Note: the PDK is modified. The flow below ran on ASAP7 with modified .lib files, in which the cells' delays, pin capacitances and power were randomly rescaled. The results are therefore not those of the original ASAP7. The other PDK files (.lef, .gds, wire RC) are unchanged.

`src/rtl/td4_pkg.sv`:
```
// Shared TD4 opcode encodings and instruction field widths.
package td4_pkg;
    localparam int OPW = 4;

    typedef logic [OPW-1:0] opcode_t;

    localparam opcode_t OP_ADD_A  = 4'b0000;
    localparam opcode_t OP_MOV_AB = 4'b0001;
    localparam opcode_t OP_IN_A   = 4'b0010;
    localparam opcode_t OP_MOV_AI = 4'b0011;
    localparam opcode_t OP_MOV_BA = 4'b0100;
    localparam opcode_t OP_ADD_B  = 4'b0101;
    localparam opcode_t OP_IN_B   = 4'b0110;
    localparam opcode_t OP_MOV_BI = 4'b0111;
    localparam opcode_t OP_OUT_B  = 4'b1001;
    localparam opcode_t OP_OUT_I  = 4'b1011;
    localparam opcode_t OP_JNC    = 4'b1110;
    localparam opcode_t OP_JMP    = 4'b1111;
endpackage

```
`src/rtl/td4_if.sv`:
```
// Program ROM bus: the core drives the address, the ROM answers combinationally.
interface td4_if
    import td4_pkg::*;
#(
    parameter int DW = 4,
    parameter int AW = 4
);
    logic [AW-1:0]     adr;
    logic [OPW+DW-1:0] instr;

    modport master (output adr, input instr);
    modport slave  (input adr, output instr);
endinterface

```
`src/rtl/td4_alu.sv`:
```
// DW-bit adder; the carry out becomes the TD4 carry flag.
module td4_alu #(
    parameter int DW = 4
) (
    input  logic [DW-1:0] a,
    input  logic [DW-1:0] b,
    output logic [DW-1:0] sum,
    output logic          co
);
    assign {co, sum} = {1'b0, a} + {1'b0, b};
endmodule

```
`src/rtl/td4_core.sv`:
```
// TD4 core: single-cycle fetch/execute of the 12-instruction ISA with stall enable.
module td4_core
    import td4_pkg::*;
#(
    parameter int DW = 4,
    parameter int AW = 4
) (
    input  logic          clk,
    input  logic          reset,
    input  logic          en,
    td4_if.master         rom,
    input  logic [DW-1:0] in_port,
    output logic [DW-1:0] out_port,
    output logic          out_we,
    output logic          carry,
    output logic [DW-1:0] reg_a,
    output logic [DW-1:0] reg_b
);
    generate
        if ((AW < 1) || (AW > DW)) begin : g_bad_param
            $fatal(1, "td4_core: AW must satisfy 1 <= AW <= DW");
        end
    endgenerate

    opcode_t       opcode;
    logic [DW-1:0] imm;
    logic [DW-1:0] src;
    logic [DW-1:0] res;
    logic          co;
    logic [AW-1:0] pc;

    assign opcode  = rom.instr[DW+OPW-1:DW];
    assign imm     = rom.instr[DW-1:0];
    assign rom.adr = pc;

    always_comb begin
        src = '0;
        case (opcode)
            OP_ADD_A, OP_MOV_BA:           src = reg_a;
            OP_ADD_B, OP_MOV_AB, OP_OUT_B: src = reg_b;
            OP_IN_A, OP_IN_B:              src = in_port;
            default:                       src = '0;
        endcase
    end

    td4_alu #(.DW(DW)) u_alu (
        .a   (src),
        .b   (imm),
        .sum (res),
        .co  (co)
    );

    // Every writing instruction takes the adder result; immediates ride through with src=0.
    always_ff @(posedge clk) begin
        if (reset) begin
            reg_a    <= '0;
            reg_b    <= '0;
            pc       <= '0;
            carry    <= 1'b0;
            out_port <= '0;
            out_we   <= 1'b0;
        end else if (en) begin
            carry  <= co;
            out_we <= 1'b0;
            pc     <= pc + AW'(1);
            case (opcode)
                OP_ADD_A, OP_MOV_AB, OP_IN_A, OP_MOV_AI: reg_a <= res;
                OP_MOV_BA, OP_ADD_B, OP_IN_B, OP_MOV_BI: reg_b <= res;
                OP_OUT_B, OP_OUT_I: begin
                    out_port <= res;
                    out_we   <= 1'b1;
                end
                OP_JNC: if (!carry) pc <= imm[AW-1:0];
                OP_JMP: pc <= imm[AW-1:0];
                default: ;
            endcase
        end else begin
            out_we <= 1'b0;
        end
    end
endmodule

```
`src/flat_wrapper.sv`:
```
// flat-port wrapper written by rule: the top's interface ports become plain ports
module td4_core_flat import td4_pkg::*;
#(
    parameter int DW = 4,
    parameter int AW = 4
)
  (clk, reset, en, in_port, out_port, out_we, carry, reg_a, reg_b, rom_adr, rom_instr);
  td4_if #(.DW(DW), .AW(AW)) rom_i ();
  input  logic clk;
  input  logic reset;
  input  logic en;
  input  logic [DW-1:0] in_port;
  output logic [DW-1:0] out_port;
  output logic out_we;
  output logic carry;
  output logic [DW-1:0] reg_a;
  output logic [DW-1:0] reg_b;
  output wire logic [$bits(rom_i.adr)-1:0] rom_adr;
  input wire logic [$bits(rom_i.instr)-1:0] rom_instr;
  assign rom_adr = rom_i.adr;
  assign rom_i.instr = rom_instr;
  td4_core #(.DW(DW), .AW(AW)) u_core (.clk(clk), .reset(reset), .en(en), .rom(rom_i), .in_port(in_port), .out_port(out_port), .out_we(out_we), .carry(carry), .reg_a(reg_a), .reg_b(reg_b));
endmodule
```
`config.mk`:
```
export PLATFORM = asap7
export DESIGN_NAME = td4_core_flat
export DESIGN_NICKNAME = d
export VERILOG_FILES = /design/src/rtl/td4_pkg.sv /design/src/rtl/td4_if.sv /design/src/rtl/td4_alu.sv /design/src/rtl/td4_core.sv /design/src/flat_wrapper.sv
export SDC_FILE = /design/constraint.sdc
export NUM_CORES = 1
export LEC_CHECK = 0
export ABC_AREA = 1
export BUFFER_PORTS_ARGS = -buffer_cell BUFx2_ASAP7_75t_R
export CORE_ASPECT_RATIO = 0.7
export CORE_MARGIN = 0.5
export CORE_UTILIZATION = 30
export CORNER = TC
export DETAILED_ROUTE_END_ITERATION = 16
export REMOVE_ABC_BUFFERS = 1
export SLEW_MARGIN = 5
export SYNTH_ARGS = -nofsm -noshare
export SYNTH_HDL_FRONTEND = slang
export SYNTH_SLANG_ARGS = --single-unit
export TC_NLDM_LIB_FILES = /design/modified/asap7sc7p5t_AO_RVT_TT_nldm_211120.lib /design/modified/asap7sc7p5t_INVBUF_RVT_TT_nldm_220122.lib /design/modified/asap7sc7p5t_OA_RVT_TT_nldm_211120.lib /design/modified/asap7sc7p5t_SIMPLE_RVT_TT_nldm_211120.lib /design/modified/asap7sc7p5t_SEQ_RVT_TT_nldm_220123.lib
```
`constraint.sdc`:
```
# times in ps, capacitances in fF
create_clock -name clk -period 1150 [get_ports clk]
set_input_delay 172.5 -clock clk [delete_from_list [all_inputs] [get_ports clk]]
set_output_delay 172.5 -clock clk [all_outputs]
set_load 0.5 [all_outputs]
```
`asap7_excerpts/config.mk`:
```
# Excerpt of asap7/config.mk
# A value set with ?= is a default, which the design's own settings replace.
export DONT_USE_CELLS          = *x1p*_ASAP7* *xp*_ASAP7*
export DONT_USE_CELLS          += SDF* ICG*
export IO_PLACER_H             ?= M4
export IO_PLACER_V             ?= M5
export PLACE_DENSITY ?= 0.60
export MIN_ROUTING_LAYER       ?= M2
export MIN_CLK_ROUTING_LAYER   ?= M4
export MAX_ROUTING_LAYER       ?= M7
```
`asap7_excerpts/tech.lef`:
```
# Excerpt of asap7/lef/asap7_tech_1x_201209.lef
LAYER M1
  TYPE ROUTING ;
  DIRECTION VERTICAL ;
  PITCH 0.036 ;
  WIDTH 0.018 ;
END M1
LAYER M2
  TYPE ROUTING ;
  DIRECTION HORIZONTAL ;
  WIDTH 0.018 ;
  PITCH 0.045 0.036 ;
END M2
LAYER M3
  TYPE ROUTING ;
  DIRECTION VERTICAL ;
  PITCH 0.036 ;
  WIDTH 0.018 ;
END M3
LAYER M4
  TYPE ROUTING ;
  DIRECTION HORIZONTAL ;
  PITCH 0.048 ;
  WIDTH 0.024 ;
END M4
LAYER M5
  TYPE ROUTING ;
  DIRECTION VERTICAL ;
  PITCH 0.048 ;
  WIDTH 0.024 ;
END M5
LAYER M6
  TYPE ROUTING ;
  DIRECTION HORIZONTAL ;
  PITCH 0.064 ;
  WIDTH 0.032 ;
END M6
LAYER M7
  TYPE ROUTING ;
  DIRECTION VERTICAL ;
  PITCH 0.064 ;
  WIDTH 0.032 ;
  TYPE ROUTING ;
  DIRECTION VERTICAL ;
END M7
# Excerpt of asap7/lef/asap7sc7p5t_28_R_1x_220121a.lef
SITE asap7sc7p5t
  CLASS CORE ;
  SIZE 0.054 BY 0.270 ;
END asap7sc7p5t
```
`asap7_excerpts/setRC.tcl`:
```
# Excerpt of asap7/setRC.tcl
# Resistance in kohm and capacitance in fF, per um of wire. Final timing uses extracted values instead.
set_layer_rc -layer M2 -resistance 4.62311E-02 -capacitance 1.84542E-01
set_layer_rc -layer M3 -resistance 3.63251E-02 -capacitance 1.53955E-01
set_layer_rc -layer M4 -resistance 2.03083E-02 -capacitance 1.89434E-01
set_layer_rc -layer M5 -resistance 1.93005E-02 -capacitance 1.71593E-01
set_layer_rc -layer M6 -resistance 1.18619E-02 -capacitance 1.76146E-01
set_layer_rc -layer M7 -resistance 1.25311E-02 -capacitance 1.47030E-01
set_wire_rc -signal -resistance 3.23151E-02 -capacitance 1.73323E-01
set_wire_rc -clock -resistance 5.13971E-02 -capacitance 1.44549E-01
```
`asap7_excerpts/modified/cells.lib`:
```
/* Modified .lib (not the original ASAP7 values) */
/* An excerpt, not the whole library; the values are the modified ones that the flow read. Cells:
   for some kinds of gate, the type with the most instances after synthesis (run 1). It also covers
   part of the worst setup path after synthesis (run 1). Some of that path's arcs have their delay
   table, with only the index points near the path's slews and loads. Where several tables fit an
   arc's edges, the slowest sets its delay; tables that set no delay on this path are left out.
   Further tables are examples, with their first few index points only. Units and nominal
   conditions, the same in each file, are given once. Everything else is left out. */
/* /design/modified/asap7sc7p5t_AO_RVT_TT_nldm_211120.lib (modified) */
library (asap7sc7p5t_AO_RVT_TT_nldm_211120) {
  delay_model : table_lookup;
  capacitive_load_unit (1,ff);
  leakage_power_unit : "1pW";
  time_unit : "1ps";
  voltage_unit : "1V";
  nom_voltage : 0.7;
  lu_table_template (delay_template_7x7_x1) {
    variable_1 : input_net_transition;
    variable_2 : total_output_net_capacitance;
  }
  cell (AO21x1_ASAP7_75t_R) {
    area : 0.08748;
    leakage_power () {
      value : 121.333;
    }
    pin (Y) {
      direction : output;
      function : "(A1 * A2) + (B)";
      max_capacitance : 46.08;
      timing () {
        related_pin : "A1";
        timing_sense : positive_unate;
        timing_type : combinational;
        cell_rise (delay_template_7x7_x1) {
          index_1 ("5, 10, 20");
          index_2 ("0.72, 1.44");
          values ( \
            "33.1521, 39.6591", \
            "35.355, 41.8588", \
            "39.4014, 45.912" \
          );
        }
      }
    }
    pin (A1) {
      direction : input;
      capacitance : 0.517103;
    }
    pin (A2) {
      direction : input;
      capacitance : 0.530119;
    }
    pin (B) {
      direction : input;
      capacitance : 0.530785;
    }
  }
}
/* /design/modified/asap7sc7p5t_INVBUF_RVT_TT_nldm_220122.lib (modified) */
library (asap7sc7p5t_INVBUF_RVT_TT_nldm_211120) {
  lu_table_template (delay_template_7x7_x1) {
    variable_1 : input_net_transition;
    variable_2 : total_output_net_capacitance;
  }
  power_lut_template (power_template_7x7_x1) {
    variable_1 : input_transition_time;
    variable_2 : total_output_net_capacitance;
  }
  cell (BUFx12f_ASAP7_75t_R) {
    area : 0.26244;
    leakage_power () {
      value : 974.069;
    }
    pin (Y) {
      direction : output;
      function : "A";
      max_capacitance : 368.64;
      timing () {
        related_pin : "A";
        timing_sense : positive_unate;
        timing_type : combinational;
        cell_rise (delay_template_7x7_x1) {
          index_1 ("5, 10");
          index_2 ("5.76, 11.52, 23.04");
          values ( \
            "20.0458, 23.4633, 29.3989", \
            "22.3885, 25.802, 31.744" \
          );
        }
      }
    }
    pin (A) {
      direction : input;
      capacitance : 2.46002;
    }
  }
  cell (INVx1_ASAP7_75t_R) {
    area : 0.04374;
    leakage_power () {
      value : 83.3888;
    }
    pin (Y) {
      direction : output;
      function : "!A";
      max_capacitance : 46.08;
      timing () {
        related_pin : "A";
        timing_sense : negative_unate;
        timing_type : combinational;
        cell_fall (delay_template_7x7_x1) {
          index_1 ("40, 80");
          index_2 ("0.72, 1.44, 2.88, 5.76");
          values ( \
            "23.8842, 32.0807, 44.2498, 63.0882", \
            "31.2435, 42.6922, 59.7539, 84.8565" \
          );
        }
      }
      internal_power () {
        related_pin : "A";
        rise_power (power_template_7x7_x1) {
          index_1 ("5, 10, 20");
          index_2 ("0.72, 1.44");
          values ( \
            "0.109418, 0.112281", \
            "0.104613, 0.107314", \
            "0.102928, 0.104636" \
          );
        }
      }
    }
    pin (A) {
      direction : input;
      capacitance : 0.737714;
    }
  }
}
/* /design/modified/asap7sc7p5t_OA_RVT_TT_nldm_211120.lib (modified) */
library (asap7sc7p5t_OA_RVT_TT_nldm_211120) {
  lu_table_template (delay_template_7x7_x1) {
    variable_1 : input_net_transition;
    variable_2 : total_output_net_capacitance;
  }
  cell (OA21x2_ASAP7_75t_R) {
    area : 0.10206;
    leakage_power () {
      value : 327.192;
    }
    pin (Y) {
      direction : output;
      function : "(A1 * B) + (A2 * B)";
      max_capacitance : 92.16;
    }
    pin (A1) {
      direction : input;
      capacitance : 0.593512;
    }
    pin (A2) {
      direction : input;
      capacitance : 0.625833;
    }
    pin (B) {
      direction : input;
      capacitance : 0.61274;
    }
  }
  cell (OAI21x1_ASAP7_75t_R) {
    area : 0.11664;
    pin (Y) {
      direction : output;
      function : "(!A1 * !A2) + (!B)";
      max_capacitance : 46.08;
      timing () {
        related_pin : "B";
        timing_sense : negative_unate;
        timing_type : combinational;
        when : "(!A1 * A2)";
        cell_fall (delay_template_7x7_x1) {
          index_1 ("40, 80, 160");
          index_2 ("1.44, 2.88, 5.76");
          values ( \
            "27.9986, 36.09, 49.5137", \
            "36.4899, 47.4947, 65.0651", \
            "47.483, 62.0808, 85.7935" \
          );
        }
      }
    }
    pin (A1) {
      direction : input;
      capacitance : 1.19027;
    }
    pin (A2) {
      direction : input;
      capacitance : 1.01917;
    }
    pin (B) {
      direction : input;
      capacitance : 1.33824;
    }
  }
}
/* /design/modified/asap7sc7p5t_SIMPLE_RVT_TT_nldm_211120.lib (modified) */
library (asap7sc7p5t_SIMPLE_RVT_TT_nldm_211120) {
  lu_table_template (delay_template_7x7_x1) {
    variable_1 : input_net_transition;
    variable_2 : total_output_net_capacitance;
  }
  power_lut_template (power_template_7x7_x1) {
    variable_1 : input_transition_time;
    variable_2 : total_output_net_capacitance;
  }
  cell (AND3x1_ASAP7_75t_R) {
    area : 0.08748;
    leakage_power () {
      value : 152.148;
    }
    pin (Y) {
      direction : output;
      function : "(A * B * C)";
      max_capacitance : 46.08;
      timing () {
        related_pin : "A";
        timing_sense : positive_unate;
        timing_type : combinational;
        cell_rise (delay_template_7x7_x1) {
          index_1 ("5, 10");
          index_2 ("0.72, 1.44, 2.88");
          values ( \
            "34.8261, 40.8401, 51.1252", \
            "36.8864, 42.9756, 53.1426" \
          );
        }
      }
    }
    pin (A) {
      direction : input;
      capacitance : 0.501292;
    }
    pin (B) {
      direction : input;
      capacitance : 0.470063;
    }
    pin (C) {
      direction : input;
      capacitance : 0.469446;
    }
  }
  cell (FAx1_ASAP7_75t_R) {
    area : 0.20412;
    leakage_power () {
      value : 263.114;
    }
    pin (CON) {
      direction : output;
      function : "(!A * !B) + (!A * !CI) + (!B * !CI)";
      max_capacitance : 46.08;
      timing () {
        related_pin : "B";
        timing_sense : negative_unate;
        timing_type : combinational;
        when : "(!A * CI)";
        cell_rise (delay_template_7x7_x1) {
          index_1 ("40, 80");
          index_2 ("1.44, 2.88");
          values ( \
            "59.4484, 77.6205", \
            "77.5696, 98.8497" \
          );
        }
      }
    }
    pin (SN) {
      direction : output;
      function : "(A * B * !CI) + (A * !B * CI) + (!A * B * CI) + (!A * !B * !CI)";
      max_capacitance : 46.08;
    }
    pin (A) {
      direction : input;
      capacitance : 1.82696;
    }
    pin (B) {
      direction : input;
      capacitance : 1.99671;
    }
    pin (CI) {
      direction : input;
      capacitance : 1.49446;
    }
  }
  cell (NAND2x1_ASAP7_75t_R) {
    area : 0.08748;
    leakage_power () {
      value : 96.7096;
    }
    pin (Y) {
      direction : output;
      function : "(!A) + (!B)";
      max_capacitance : 46.08;
      timing () {
        related_pin : "A";
        timing_sense : negative_unate;
        timing_type : combinational;
        cell_rise (delay_template_7x7_x1) {
          index_1 ("40, 80, 160");
          index_2 ("0.72, 1.44");
          values ( \
            "36.4769, 43.2977", \
            "49.917, 59.5892", \
            "69.1408, 82.3413" \
          );
        }
      }
    }
    pin (A) {
      direction : input;
      capacitance : 0.782245;
    }
    pin (B) {
      direction : input;
      capacitance : 0.782361;
    }
  }
  cell (NOR2x1_ASAP7_75t_R) {
    area : 0.08748;
    leakage_power () {
      value : 113.247;
    }
    pin (Y) {
      direction : output;
      function : "(!A * !B)";
      max_capacitance : 46.08;
      internal_power () {
        related_pin : "B";
        rise_power (power_template_7x7_x1) {
          index_1 ("5, 10");
          index_2 ("0.72, 1.44, 2.88");
          values ( \
            "0.312471, 0.318595, 0.322995", \
            "0.302565, 0.311987, 0.314601" \
          );
        }
      }
    }
    pin (A) {
      direction : input;
      capacitance : 0.821115;
    }
    pin (B) {
      direction : input;
      capacitance : 0.834088;
    }
  }
  cell (NOR3x2_ASAP7_75t_R) {
    area : 0.2916;
    pin (Y) {
      direction : output;
      function : "(!A * !B * !C)";
      max_capacitance : 92.16;
      timing () {
        related_pin : "C";
        timing_sense : negative_unate;
        timing_type : combinational;
        cell_fall (delay_template_7x7_x1) {
          index_1 ("10, 20, 40");
          index_2 ("1.44, 2.88");
          values ( \
            "15.3173, 18.2853", \
            "19.228, 22.2203", \
            "25.9303, 29.5591" \
          );
        }
      }
    }
    pin (A) {
      direction : input;
      capacitance : 2.18354;
    }
    pin (B) {
      direction : input;
      capacitance : 2.13539;
    }
    pin (C) {
      direction : input;
      capacitance : 1.96987;
    }
  }
  cell (XOR2x1_ASAP7_75t_R) {
    area : 0.17496;
    leakage_power () {
      value : 471.104;
    }
    pin (Y) {
      direction : output;
      function : "(A * !B) + (!A * B)";
      max_capacitance : 46.08;
      timing () {
        related_pin : "A";
        timing_sense : positive_unate;
        timing_type : combinational;
        when : "!B";
        cell_rise (delay_template_7x7_x1) {
          index_1 ("5, 10, 20");
          index_2 ("0.72, 1.44, 2.88");
          values ( \
            "31.4568, 37.2264, 47.9716", \
            "34.5859, 40.2424, 51.0226", \
            "40.4688, 46.0688, 56.8122" \
          );
        }
      }
    }
    pin (A) {
      direction : input;
      capacitance : 1.65571;
    }
    pin (B) {
      direction : input;
      capacitance : 1.65961;
    }
  }
}
/* /design/modified/asap7sc7p5t_SEQ_RVT_TT_nldm_220123.lib (modified) */
library (asap7sc7p5t_SEQ_RVT_TT_nldm_220123) {
  lu_table_template (delay_template_7x7) {
    variable_1 : input_net_transition;
    variable_2 : total_output_net_capacitance;
  }
  power_lut_template (passive_power_template_7x1) {
    variable_1 : input_transition_time;
  }
  cell (DFFHQNx1_ASAP7_75t_R) {
    area : 0.2916;
    leakage_power () {
      value : 273.387;
    }
    pin (QN) {
      direction : output;
      function : "IQN";
      max_capacitance : 46.08;
      timing () {
        related_pin : "CLK";
        timing_sense : non_unate;
        timing_type : rising_edge;
        cell_rise (delay_template_7x7) {
          index_1 ("5, 10, 20");
          index_2 ("0.72, 1.44, 2.88");
          values ( \
            "92.3646, 101.964, 117.599", \
            "95.7643, 105.375, 121.013", \
            "102.183, 111.796, 127.433" \
          );
        }
      }
    }
    pin (CLK) {
      direction : input;
      capacitance : 0.460494;
      internal_power () {
        when : "(!D * !QN)";
        fall_power (passive_power_template_7x1) {
          index_1 ("5, 10, 20");
          values ( \
            "0.688604, 0.684486, 0.677407" \
          );
        }
      }
    }
    pin (D) {
      direction : input;
      capacitance : 0.542057;
    }
    ff (IQN,IQNN) {
      clocked_on : "CLK";
      next_state : "!D";
    }
  }
}
```
(results with the modified .lib)
# The excerpt's cells in the synthesized netlist (run 1)
[synth_cells_by_type]
columns = ["cell_type", "n", "total_area_um2"]
rows = [
  ["INVx1", 36, 1.575],
  ["NOR2x1", 26, 2.274],
  ["DFFHQNx1", 18, 5.249],
  ["NAND2x1", 11, 0.962],
  ["OA21x2", 9, 0.919],
  ["AO21x1", 8, 0.700],
  ["OAI21x1", 7, 0.816],
  ["NOR3x2", 6, 1.750],
  ["AND3x1", 4, 0.350],
  ["BUFx12f", 1, 0.262],
  ["FAx1", 1, 0.204],
  ["XOR2x1", 1, 0.175],
  ["other types (15)", 45, 5.905],
  ["all cells", 173, 21.141],
]

# Cell delays on the worst setup path before layout (run 1)
# No wires, ideal clock.
[synth_path_start]
path_type = "input to register"
port_arrival_ps = 172.5
[synth_arcs]
columns = ["cell_type", "pins", "edge_in_out", "in_slew_ps", "load_cap_fF", "arc_delay_ps", "out_arrival_ps"]
rows = [
  ["BUFx12f", "A to Y", "rise to rise", 0.0, 9.39, 19.9, 192.4],
  ["NOR3x2", "C to Y", "rise to fall", 16.2, 2.35, 19.6, 212.0],
  ["NAND2x1", "B to Y", "fall to rise", 22.1, 1.34, 28.8, 240.8],
  ["OAI21x1", "B to Y", "rise to fall", 42.9, 1.85, 31.0, 271.8],
  ["OAI21x1", "A2 to Y", "fall to rise", 35.2, 2.54, 36.3, 308.1],
  ["INVx1", "A to Y", "rise to fall", 47.3, 2.00, 39.1, 347.1],
  ["FAx1", "B to CON", "fall to rise", 43.5, 1.93, 67.3, 414.4],
  ["FAx1", "CON to SN", "rise to fall", 90.8, 2.26, 60.6, 475.0],
  ["NAND2x1", "A to Y", "fall to rise", 86.5, 0.42, 47.3, 522.4],
  ["OA211x2", "B to Y", "rise to rise", 46.4, 0.54, 48.6, 571.0],
]
[synth_capture]
arrival_ps = 571.0
t_required_ps = 1108.3
slack_ps = 537.3

(results with the modified .lib)
==> results of run 1 <==
final timing paths:
| kind | from | endpoint |
|---|---|---|
| max | rom_instr[5] | u_core.reg_b[1]$_SDFFE_PP0P_ |
| min | u_core.rom.adr[2]$_SDFFE_PP0P_ | u_core.rom.adr[2]$_SDFFE_PP0P_ |
| max reg2reg | u_core.reg_a[0]$_SDFFE_PP0P_ | u_core.reg_b[1]$_SDFFE_PP0P_ |
| min reg2reg | u_core.rom.adr[2]$_SDFFE_PP0P_ | u_core.rom.adr[2]$_SDFFE_PP0P_ |
layer usage:
| metal | wire, µm | part of all wire, % |
|---|---|---|
| M2 | 197 | 49 |
| M3 | 156 | 39 |
| M4 | 33 | 8.3 |
| M5 | 10 | 2.5 |
| M6 | 0 | 0 |
| M7 | 0 | 0 |
logic make-up after synthesis:
logic type	synth area share [%]
flip-flops	24.8
buffers and inverters	10.7
XOR/XNOR	1.59
AO/OA/AOI/OAI	18.6
AND/OR/NAND/NOR	43.4
adder cells (fa/ha/maj)	0.966
report_power, final:
part | leakage, nW | total [W] | switching [W] | internal, W
Sequential | 4.77 | 0.0000241 | 0.000000691 | 0.0000234
Clock | 0.244 | 0.00000917 | 0.00000549 | 0.00000368
Combinational | 21.7 | 0.0000129 | 0.00000703 | 0.00000585
cell type report:
cell class	count	area (µm²)	share of cell area [%]
Tap cell	50	1.46	5.90
Timing Repair Buffer	32	2.33	9.43
Multi-Input combinational cell	112	13.6	55.1
Clock buffer	3	0.219	0.884
Sequential cell	18	5.25	21.2
Inverter	40	1.84	7.43
per-stage QoR:
stage	area, µm²	std cells	power, W	worst slack [ps]	hold WS [ps]
floorplan	20.7	170	0.0000338	560	125
global placement	24.5	252	0.0000381	456	132
detailed placement	24.5	252	0.0000381	453	135
CTS	24.7	255	0.0000465	529	132
global route	24.7	255	0.0000477	503	130
finish	24.7	255	0.0000462	531	132
flip-flops by register name, summed over array words and instances (netlist names):
register,count
u_core.rom.adr,4
u_core.carry,1
u_core.out_we,1
u_core.out_port,4
u_core.reg_b,4
u_core.reg_a,4
cells in the mapped netlist (all sizes together), types with 3 or more instances:
library cell,instances
AOI21,6
NAND2,14
NOR2,33
AND3,4
OA211,4
BUF,3
AO21,8
DFFHQN,18
OAI21,7
NOR3,17
OA21,9
INV,40
critical path: cells and delay by family:
kind                       cells  cell delay, ps
and+or+nand+nor                3             133
AOI/OAI and AO/OA              3             123
adders and majority gates      1             141
buffers and inverters          2              84
==> impl_metrics.ini, run 1 <==
[grt]
number_of_global_route_vias_before_repair = 1374
track_usage_pct = 5.89
wire_length_of_the_first_global_routing_pass_um = 652
grt_overflow = 0
grtUsagem3_pct = 9.44
grt_use_m4_pct = 2.53
gr-usage-m2_pct = 15.7
grt_start_max_net_pins = 12
grt_busiest_layer = M2

[routing]
route.detailed.drc = 0
vias_per_cell = 5.75
routed_wire_length_per_instance_um = 1.56
drtIter0Drc = 9
totalWireLength_um = 398
detailedRoute.firstPassIterationCount = 2
drtAntennaViolNets = 0
vias = 1465

[job]
cap_violations = 0

[yosys]
synth.cell_area_um2 = 21.1
synth-warning-count = 1
syn_avg_cell_area_um2 = 0.122
sequential_cell_area_fraction_in_the_yosys_report_pct = 24.8
synth.lib_cells_used.distinct = 27
async_flop_share_pct = 0
synth_top_area_share_pct = 24.8
yosysTopAreaCell = DFFHQNx1_ASAP7_75t_R
synth_area_leaders = DFFHQNx1_ASAP7_75t_R (25%), NOR2x1_ASAP7_75t_R (11%), NOR3x1_ASAP7_75t_R (8.3%)
dominantRegCellSynth = DFFHQNx1_ASAP7_75t_R
synth-seq-cells = 18
gate_count_post_synth = 173

[floorplanning]
floorplan.initialDensity_pct = 31.4
floorplan.die.width_um = 11.0
fp-row-count = 25
floorplan_core_area_um2 = 67.4
die_area_um2 = 88.5
boundaryPins = 33
die-height_um = 8.02

[clock_tree]
postCtsSetupBuffers = 0
postCtsHoldBufs = 0
cts_num_sinks = 18
cts-root-to-sink-buffers = 2
worstSkewPairLatency_ps = 60
worst_setup_hold_path_clk_slew_ps = 40
post_cts_resized = 0
clk_root_buffer_cell = BUFx2_ASAP7_75t_R
cts_buffers = 3
clock_tree_from_tritoncts = built
htreeDepth = 1

[sta]
worst_slew_pin_slew_ps = 145
timing.max_slew.rel_slack_pct = 54.7
finClkSkew_ps = 3.53
finalHoldViolCount = 0
finalWorstPathRequiredPeriod_ps = 619
timing.final.setup_violations = 0
final_max_slew_viol_count = 0
timing.fmax_mhz = 1620
layout_worst_path_cycle_share_pct = 53.8
setup-tns-final_ps = 0
grt_setup_unrepaired = false

[cells_and_area]
final_core_util_pct = 36.7
layout-drive-gt1-share_pct = 35.1
count_of_fill_cells_added_during_filler_insertion = 340
layout.cells.most_common_list = INVx1_ASAP7_75t_R (36), BUFx2_ASAP7_75t_R (35), NOR2x1_ASAP7_75t_R (26)
num_antenna_cells = 0
design.final.nets = 223
areaGrowthSynthToFinish_pct = 17.0
layout.cells.most_common = INVx1_ASAP7_75t_R

[worst_setup_path]
worstSetupEndpointType = flop
critical_path.cell_chain = BUFx2 -> NOR3x2 -> NAND2x1 -> OAI21x1 -> OAI21x1 -> INVx1 -> FAx1 -> NAND2x1 -> OA211x2
ff2ff_setup_slack_ps = 570
slowest_stage = FAx1_ASAP7_75t_R
criticalPathCategory = primary input to flop
cp.required_ps = 1186
rr_worst_depth = 8
critPathLaunchType = primary input
critPathArrivalTime_ps = 655
critPathMaxFanout = 7
critPathMaxStageDelay_ps = 141

[placed_design]
routabilityCongestion = 0.505
port_buffers = 32
detailedPlacementHpwl_um = 348

[pwr]
power-per-cell-area_nw_per_um2 = 1870
power.leakage_nw = 26.8
vdd_ir_drop_max_uv = 540

[outcome]
status = complete, no violations

[min_path]
hold_path_depth = 2
worst_min_delay_path_class = flop to flop
Power figures use the tool's default switching activity.
==> run 2: changes to the inputs <==
==> constraint.sdc (replaced) <==
# times in ps, capacitances in fF
create_clock -name clk -period 560 [get_ports clk]
set_input_delay 84 -clock clk [delete_from_list [all_inputs] [get_ports clk]]
set_output_delay 84 -clock clk [all_outputs]
set_load 0.5 [all_outputs]
(results with the modified .lib)
==> run 2 against run 1 <==
Compared with the run above: sequential power rose by 110%; final cell count rose by 7.1%; combinational power rose by 130%; final area rose by 6.7%; clock power rose to 3.1 times the previous value; register-to-register slack got worse by 540 ps.
==> impl_metrics.ini, run 2 (synthesis results as in run 1) <==
[grt]
grt_overflow = 0
grt_start_max_net_pins = 12
number_of_global_route_vias_before_repair = 1414
wire_length_of_the_first_global_routing_pass_um = 687
track_usage_pct = 6.24

[routing]
totalWireLength_um = 420
drtAntennaViolNets = 0
routed_wire_length_per_instance_um = 1.54
detailedRoute.firstPassIterationCount = 2
route.detailed.drc = 0
drtIter0Drc = 28
vias = 1492
vias_per_cell = 5.47

[pwr]
power-per-cell-area_nw_per_um2 = 4070
power.leakage_nw = 30.1
vdd_ir_drop_max_uv = 1090
power.total_w = 0.000107

[sta]
finalHoldViolCount = 0
finalWorstPathRequiredPeriod_ps = 528
setup-tns-final_ps = 0
timing.fmax_mhz = 1890
timing.final.setup_violations = 0
final_max_slew_viol_count = 0
worst_slew_pin_slew_ps = 146
grt_setup_unrepaired = false
timing.max_slew.rel_slack_pct = 54.4
layout_worst_path_cycle_share_pct = 94.3
finClkSkew_ps = 5.97

[floorplanning]
floorplan.initialDensity_pct = 31.4
fp-row-count = 25
floorplan_core_area_um2 = 67.4
floorplan.die.width_um = 11.0
die-height_um = 8.02
die_area_um2 = 88.5
boundaryPins = 33

[worst_setup_path]
cp.required_ps = 599
critical_path.cell_chain = INVx1 -> NAND2x1 -> OAI21x1 -> OAI21x1 -> INVx1 -> FAx1 -> INVx1 -> XOR2x1 -> AOI21x1
critPathMaxFanout = 3
cp_common_cell = INVx1_ASAP7_75t_R
critPathLaunchType = flop
criticalPathCategory = flop to flop
slowest_stage = DFFHQNx1_ASAP7_75t_R
critPathArrivalTime_ps = 567
worstSetupEndpointType = flop
critPathMaxStageDelay_ps = 114

[placed_design]
port_buffers = 32
routabilityCongestion = 0.506
detailedPlacementHpwl_um = 363

[clock_tree]
post_cts_resized = 0
cts-root-to-sink-buffers = 2
cts_num_sinks = 18
clock_tree_from_tritoncts = built
clk_root_buffer_cell = BUFx2_ASAP7_75t_R
cts_buffers = 3
postCtsHoldBufs = 0
worstSkewPairLatency_ps = 64
worst_setup_hold_path_clk_slew_ps = 45
postCtsSetupBuffers = 0
htreeDepth = 1

[cells_and_area]
layout.cells.most_common_list = INVx1_ASAP7_75t_R (36), BUFx2_ASAP7_75t_R (35), NOR2x1_ASAP7_75t_R (26)
layout-drive-gt1-share_pct = 40.4
areaGrowthSynthToFinish_pct = 24.8
design.final.nets = 240
layout.cells.most_common = INVx1_ASAP7_75t_R
num_antenna_cells = 0

[min_path]
worst_min_delay_path_class = primary input to flop

[job]
cap_violations = 0

[outcome]
status = complete, no violations
## run 2: cell count changes in the layout (fill, tap and decap cells not counted), sizes merged
cell,before,now
BUF,35,53
## run 2: layer usage
layer | track usage [%] | wire length (µm)
M7 | 0 | 0
M6 | 0 | 0
M5 | 1.70 | 11
M4 | 2.44 | 31
M3 | 9.23 | 159
M2 | 17.4 | 217
## run 2: path summary, 6_finish.rpt
kind	start	endpoint	slack [ps]	depth (start not counted)
min	reset	u_core.carry$_SDFFE_PP0P_	40	2
max	u_core.reg_a[0]$_SDFFE_PP0P_	u_core.reg_a[2]$_SDFFE_PP0P_	32	9
max reg2reg	u_core.reg_a[0]$_SDFFE_PP0P_	u_core.reg_a[2]$_SDFFE_PP0P_	32	9
min reg2reg	u_core.rom.adr[2]$_SDFFE_PP0P_	u_core.rom.adr[2]$_SDFFE_PP0P_	132	2
## run 2: final cells by class
class | instances | area [µm²]
Inverter | 40 | 1.84
Clock buffer | 4 | 0.394
Fill cell | 353 | 41.0
Sequential cell | 18 | 5.25
Tap cell | 50 | 1.46
Multi-Input combinational cell | 112 | 13.6
Timing Repair Buffer | 49 | 3.82
## run 2: critical path: cells and delay by family (launching register included)
family | cells | cell delay, ps
DFF | 1 | 114
buffers and inverters | 3 | 112
AOI/OAI and AO/OA | 3 | 102
xor gates and xnor gates | 1 | 76
adders and majority gates | 1 | 59
and+or+nand+nor | 1 | 40
## run 2: power by group
group	switching, W	total [W]	internal [W]	leakage [nW]
clock network	0.0000126	0.0000282	0.0000156	0.528
registers	0.00000142	0.0000495	0.0000481	4.77
logic	0.0000149	0.0000296	0.0000147	24.8
## run 2: stage by stage
stage,hold slack [ps],instance area [µm²],setup WS (ps),instances,utilization [%]
after CTS,39.3,26.4,27.2,273,39.1
after floorplan,73.8,20.7,24.0,170,-
after global placement,125,26.0,39.6,269,38.6
final,40.0,26.4,32.2,273,39.1
after global routing,38.2,26.4,2.98,273,39.1
after detailed placement,127,26.0,25.2,269,38.6
==> run 3: changes to the inputs <==
--- a/config.mk
+++ b/config.mk
@@ -5,13 +5,13 @@
 export SDC_FILE = /design/constraint.sdc
 export NUM_CORES = 1
 export LEC_CHECK = 0
-export ABC_AREA = 1
 export BUFFER_PORTS_ARGS = -buffer_cell BUFx2_ASAP7_75t_R
 export CORE_ASPECT_RATIO = 0.7
 export CORE_MARGIN = 0.5
-export CORE_UTILIZATION = 30
+export CORE_UTILIZATION = 53
 export CORNER = TC
 export DETAILED_ROUTE_END_ITERATION = 16
+export PLACE_DENSITY = 0.8
 export REMOVE_ABC_BUFFERS = 1
 export SLEW_MARGIN = 5
 export SYNTH_ARGS = -nofsm -noshare
==> constraint.sdc (replaced) <==
# times in ps, capacitances in fF
create_clock -name clk -period 490 [get_ports clk]
set_input_delay 73.5 -clock clk [delete_from_list [all_inputs] [get_ports clk]]
set_output_delay 73.5 -clock clk [all_outputs]
set_load 0.5 [all_outputs]
(results with the modified .lib)
==> run 3 against run 2 <==
Compared with the run above: the run now ends with setup timing unresolved; critical path type unchanged; clock power is 21% lower; combinational power is 3% lower; flip-flop and latch count stayed put; sequential power is 14% higher; clock-buffer cell count is 1 lower; first-iteration DRC count is 7.1% higher; highest routed layer unchanged.
==> impl_metrics.ini, run 3 <==
[cells_and_area]
num_antenna_cells = 0
layout-drive-gt1-share_pct = 47.4
final_core_util_pct = 71.5
layout.cells.most_common_list = BUFx2_ASAP7_75t_R (35), INVx1_ASAP7_75t_R (28), BUFx3_ASAP7_75t_R (18), DFFHQNx1_ASAP7_75t_R (18), NAND2x1_ASAP7_75t_R (13)
design.final.nets = 214
layout.cells.most_common = BUFx2_ASAP7_75t_R
areaGrowthSynthToFinish_pct = 28.7

[yosys]
synth-warning-count = 1
synth-seq-cells = 18
gate_count_post_synth = 146
dominantRegCellSynth = DFFHQNx1_ASAP7_75t_R
synth.cell_area_um2 = 17.1
synth_area_leaders = DFFHQNx1_ASAP7_75t_R (31%), INVx1_ASAP7_75t_R (7.2%), NAND2x1_ASAP7_75t_R (7.2%)
ys_top_cells_by_count = INVx1_ASAP7_75t_R (28), DFFHQNx1_ASAP7_75t_R (18), NAND2x1_ASAP7_75t_R (14)
synth_top_area_share_pct = 30.7
async_flop_share_pct = 0
yosysTopAreaCell = DFFHQNx1_ASAP7_75t_R
syn_avg_cell_area_um2 = 0.117
synth_most_common_cell = INVx1_ASAP7_75t_R
sequential_cell_area_fraction_in_the_yosys_report_pct = 30.7
synth.lib_cells_used.distinct = 33

[outcome]
status = finished with violations
violations = setup timing

[clock_tree]
postCtsHoldBufs = 0
cts-root-to-sink-buffers = 2
htreeDepth = 1
worst_setup_hold_path_clk_slew_ps = 43
clk_root_buffer_cell = BUFx2_ASAP7_75t_R
cts_num_sinks = 18
clock_tree_from_tritoncts = built
worstSkewPairLatency_ps = 64
cts_buffers = 3

[worst_setup_path]
critPathMaxFanout = 3
ff2ff_setup_slack_ps = -106
worstSetupEndpointType = flop
cp.required_ps = 525
critPathLaunchType = flop
criticalPathCategory = flop to flop
critPathArrivalTime_ps = 631

[routing]
vias_per_cell = 6.55
m3_wirelength_um = 163
detailedRoute.firstPassIterationCount = 2
drtAntennaViolNets = 0
m4_wirelength_um = 48
totalWireLength_um = 368
routed_wire_length_per_instance_um = 1.60
drtIter0Drc = 30
route.detailed.drc = 0
vias = 1507
m2_routed_wirelength_after_detailed_routing_um = 143

[sta]
timing.final.setup_violations = 9
setup-tns-final_ps = -449
timing.max_slew.rel_slack_pct = 45.5
fin_ws_ps = -106
final_max_slew_viol_count = 0
finalWorstPathRequiredPeriod_ps = 596
finClkSkew_ps = 6.26
finalHoldWorstSlack_ps = 22.2
timing.fmax_mhz = 1680
finalHoldViolCount = 0
layout_worst_path_cycle_share_pct = 122
grt_setup_unrepaired = true
worst_slew_pin_slew_ps = 174

[placed_design]
dp_worst_setup_slack_ps = -112
routabilityCongestion = 0.531
detailedPlacementHpwl_um = 302
port_buffers = 32

[pwr]
p_int_w = 0.0000795
switching_power_w = 0.0000280
share_comb_of_total_power_pct = 26.7
power.clock.fraction_pct = 20.8
share_seq_of_total_power_pct = 52.5
vdd_ir_drop_max_uv = 1280
power.switching_fraction_pct = 26.0
power.leakage_nw = 27.6
power-per-cell-area_nw_per_um2 = 4890

[grt]
grt_start_max_net_pins = 15
grt_overflow = 0
wire_length_of_the_first_global_routing_pass_um = 603
number_of_global_route_vias_before_repair = 1384
track_usage_pct = 10.8

[floorplanning]
die-height_um = 5.75
floorplan_core_area_um2 = 30.7
fp-row-count = 17
floorplan.initialDensity_pct = 55.6
die_area_um2 = 44.8
floorplan.die.width_um = 7.79
boundaryPins = 33

[min_path]
worst_min_delay_path_class = primary input to flop

[job]
cap_violations = 0
run 3: layout make-up:
cell class              count  area, µm²
well taps                  34      0.991
multi-input cells          95       10.2
clock buffers               3      0.219
inverters                  30       1.40
repair buffers             50       3.91
flip-flops and latches     18       5.25
fillers                   173       8.75
run 3: final timing paths:
check | startpoint | endpoint | cells after the start
min reg2reg | u_core.out_port[2]$_SDFFE_PP0P_ | u_core.out_port[2]$_SDFFE_PP0P_ | 2
min | reset | u_core.rom.adr[3]$_SDFFE_PP0P_ | 2
max reg2reg | u_core.reg_a[0]$_SDFFE_PP0P_ | u_core.reg_b[2]$_SDFFE_PP0P_ | 9
max | u_core.reg_a[0]$_SDFFE_PP0P_ | u_core.reg_b[2]$_SDFFE_PP0P_ | 9
run 3: metal layers:
metal  share of wire [%]  track usage, %  vias up
M7                     0               0        -
M6                     0               0        0
M5                   3.3            3.17        0
M4                    13            3.36       19
M3                    44            19.7      117
M2                    39            27.0      780
M1                     -               -      591
run 3: per-stage QoR:
step	std cells	cell area, µm²	power, W
4_1_cts	228	21.8	0.000107
5_1_grt	230	22.0	0.000110
3_3_place_gp	225	21.5	0.0000865
6_report	230	22.0	0.000108
3_5_place_dp	225	21.5	0.0000869
2_1_floorplan	143	16.8	0.0000748
run 3: what timing repair did:
item | 4_1_cts | 5_1_grt
setup endpoints to repair | 6 | 6
resized for setup | 1 | 0
setup buffers | 0 | 2
pin swaps | 8 | 0
endpoints found under the hold margin | 0 | 0
gates cloned | 0 | 0
run 3: power groups by stage:
stage,Clock (W),Sequential (W),Combinational [W]
2_1_floorplan,0,0.0000587,0.0000161
3_3_place_gp,0,0.0000588,0.0000277
3_5_place_dp,0,0.0000588,0.0000281
4_1_cts,0.0000224,0.0000564,0.0000284
5_1_grt,0.0000233,0.0000566,0.0000299
6_report,0.0000224,0.0000564,0.0000288
run 3: logic make-up after synthesis:
kind of cell | after synthesis | share of synthesized area (%)
compound gates | 40 | 27.1
xor+xnor | 2 | 1.88
fa+ha+maj | 1 | 1.19
buf+inv | 33 | 9.81
flops | 18 | 30.7
simple gates | 52 | 29.3
run 3: critical path: stages (launching register included):
cell and delay, ps:
DFFHQNx1_ASAP7_75t_R 122, OR2x2_ASAP7_75t_R 57, AO21x1_ASAP7_75t_R 49, AO21x2_ASAP7_75t_R 72, INVx4_ASAP7_75t_R 26, FAx1_ASAP7_75t_R 44
XOR2x2_ASAP7_75t_R 79, XNOR2x2_ASAP7_75t_R 62, NAND2x2_ASAP7_75t_R 25, OAI21x1_ASAP7_75t_R 29
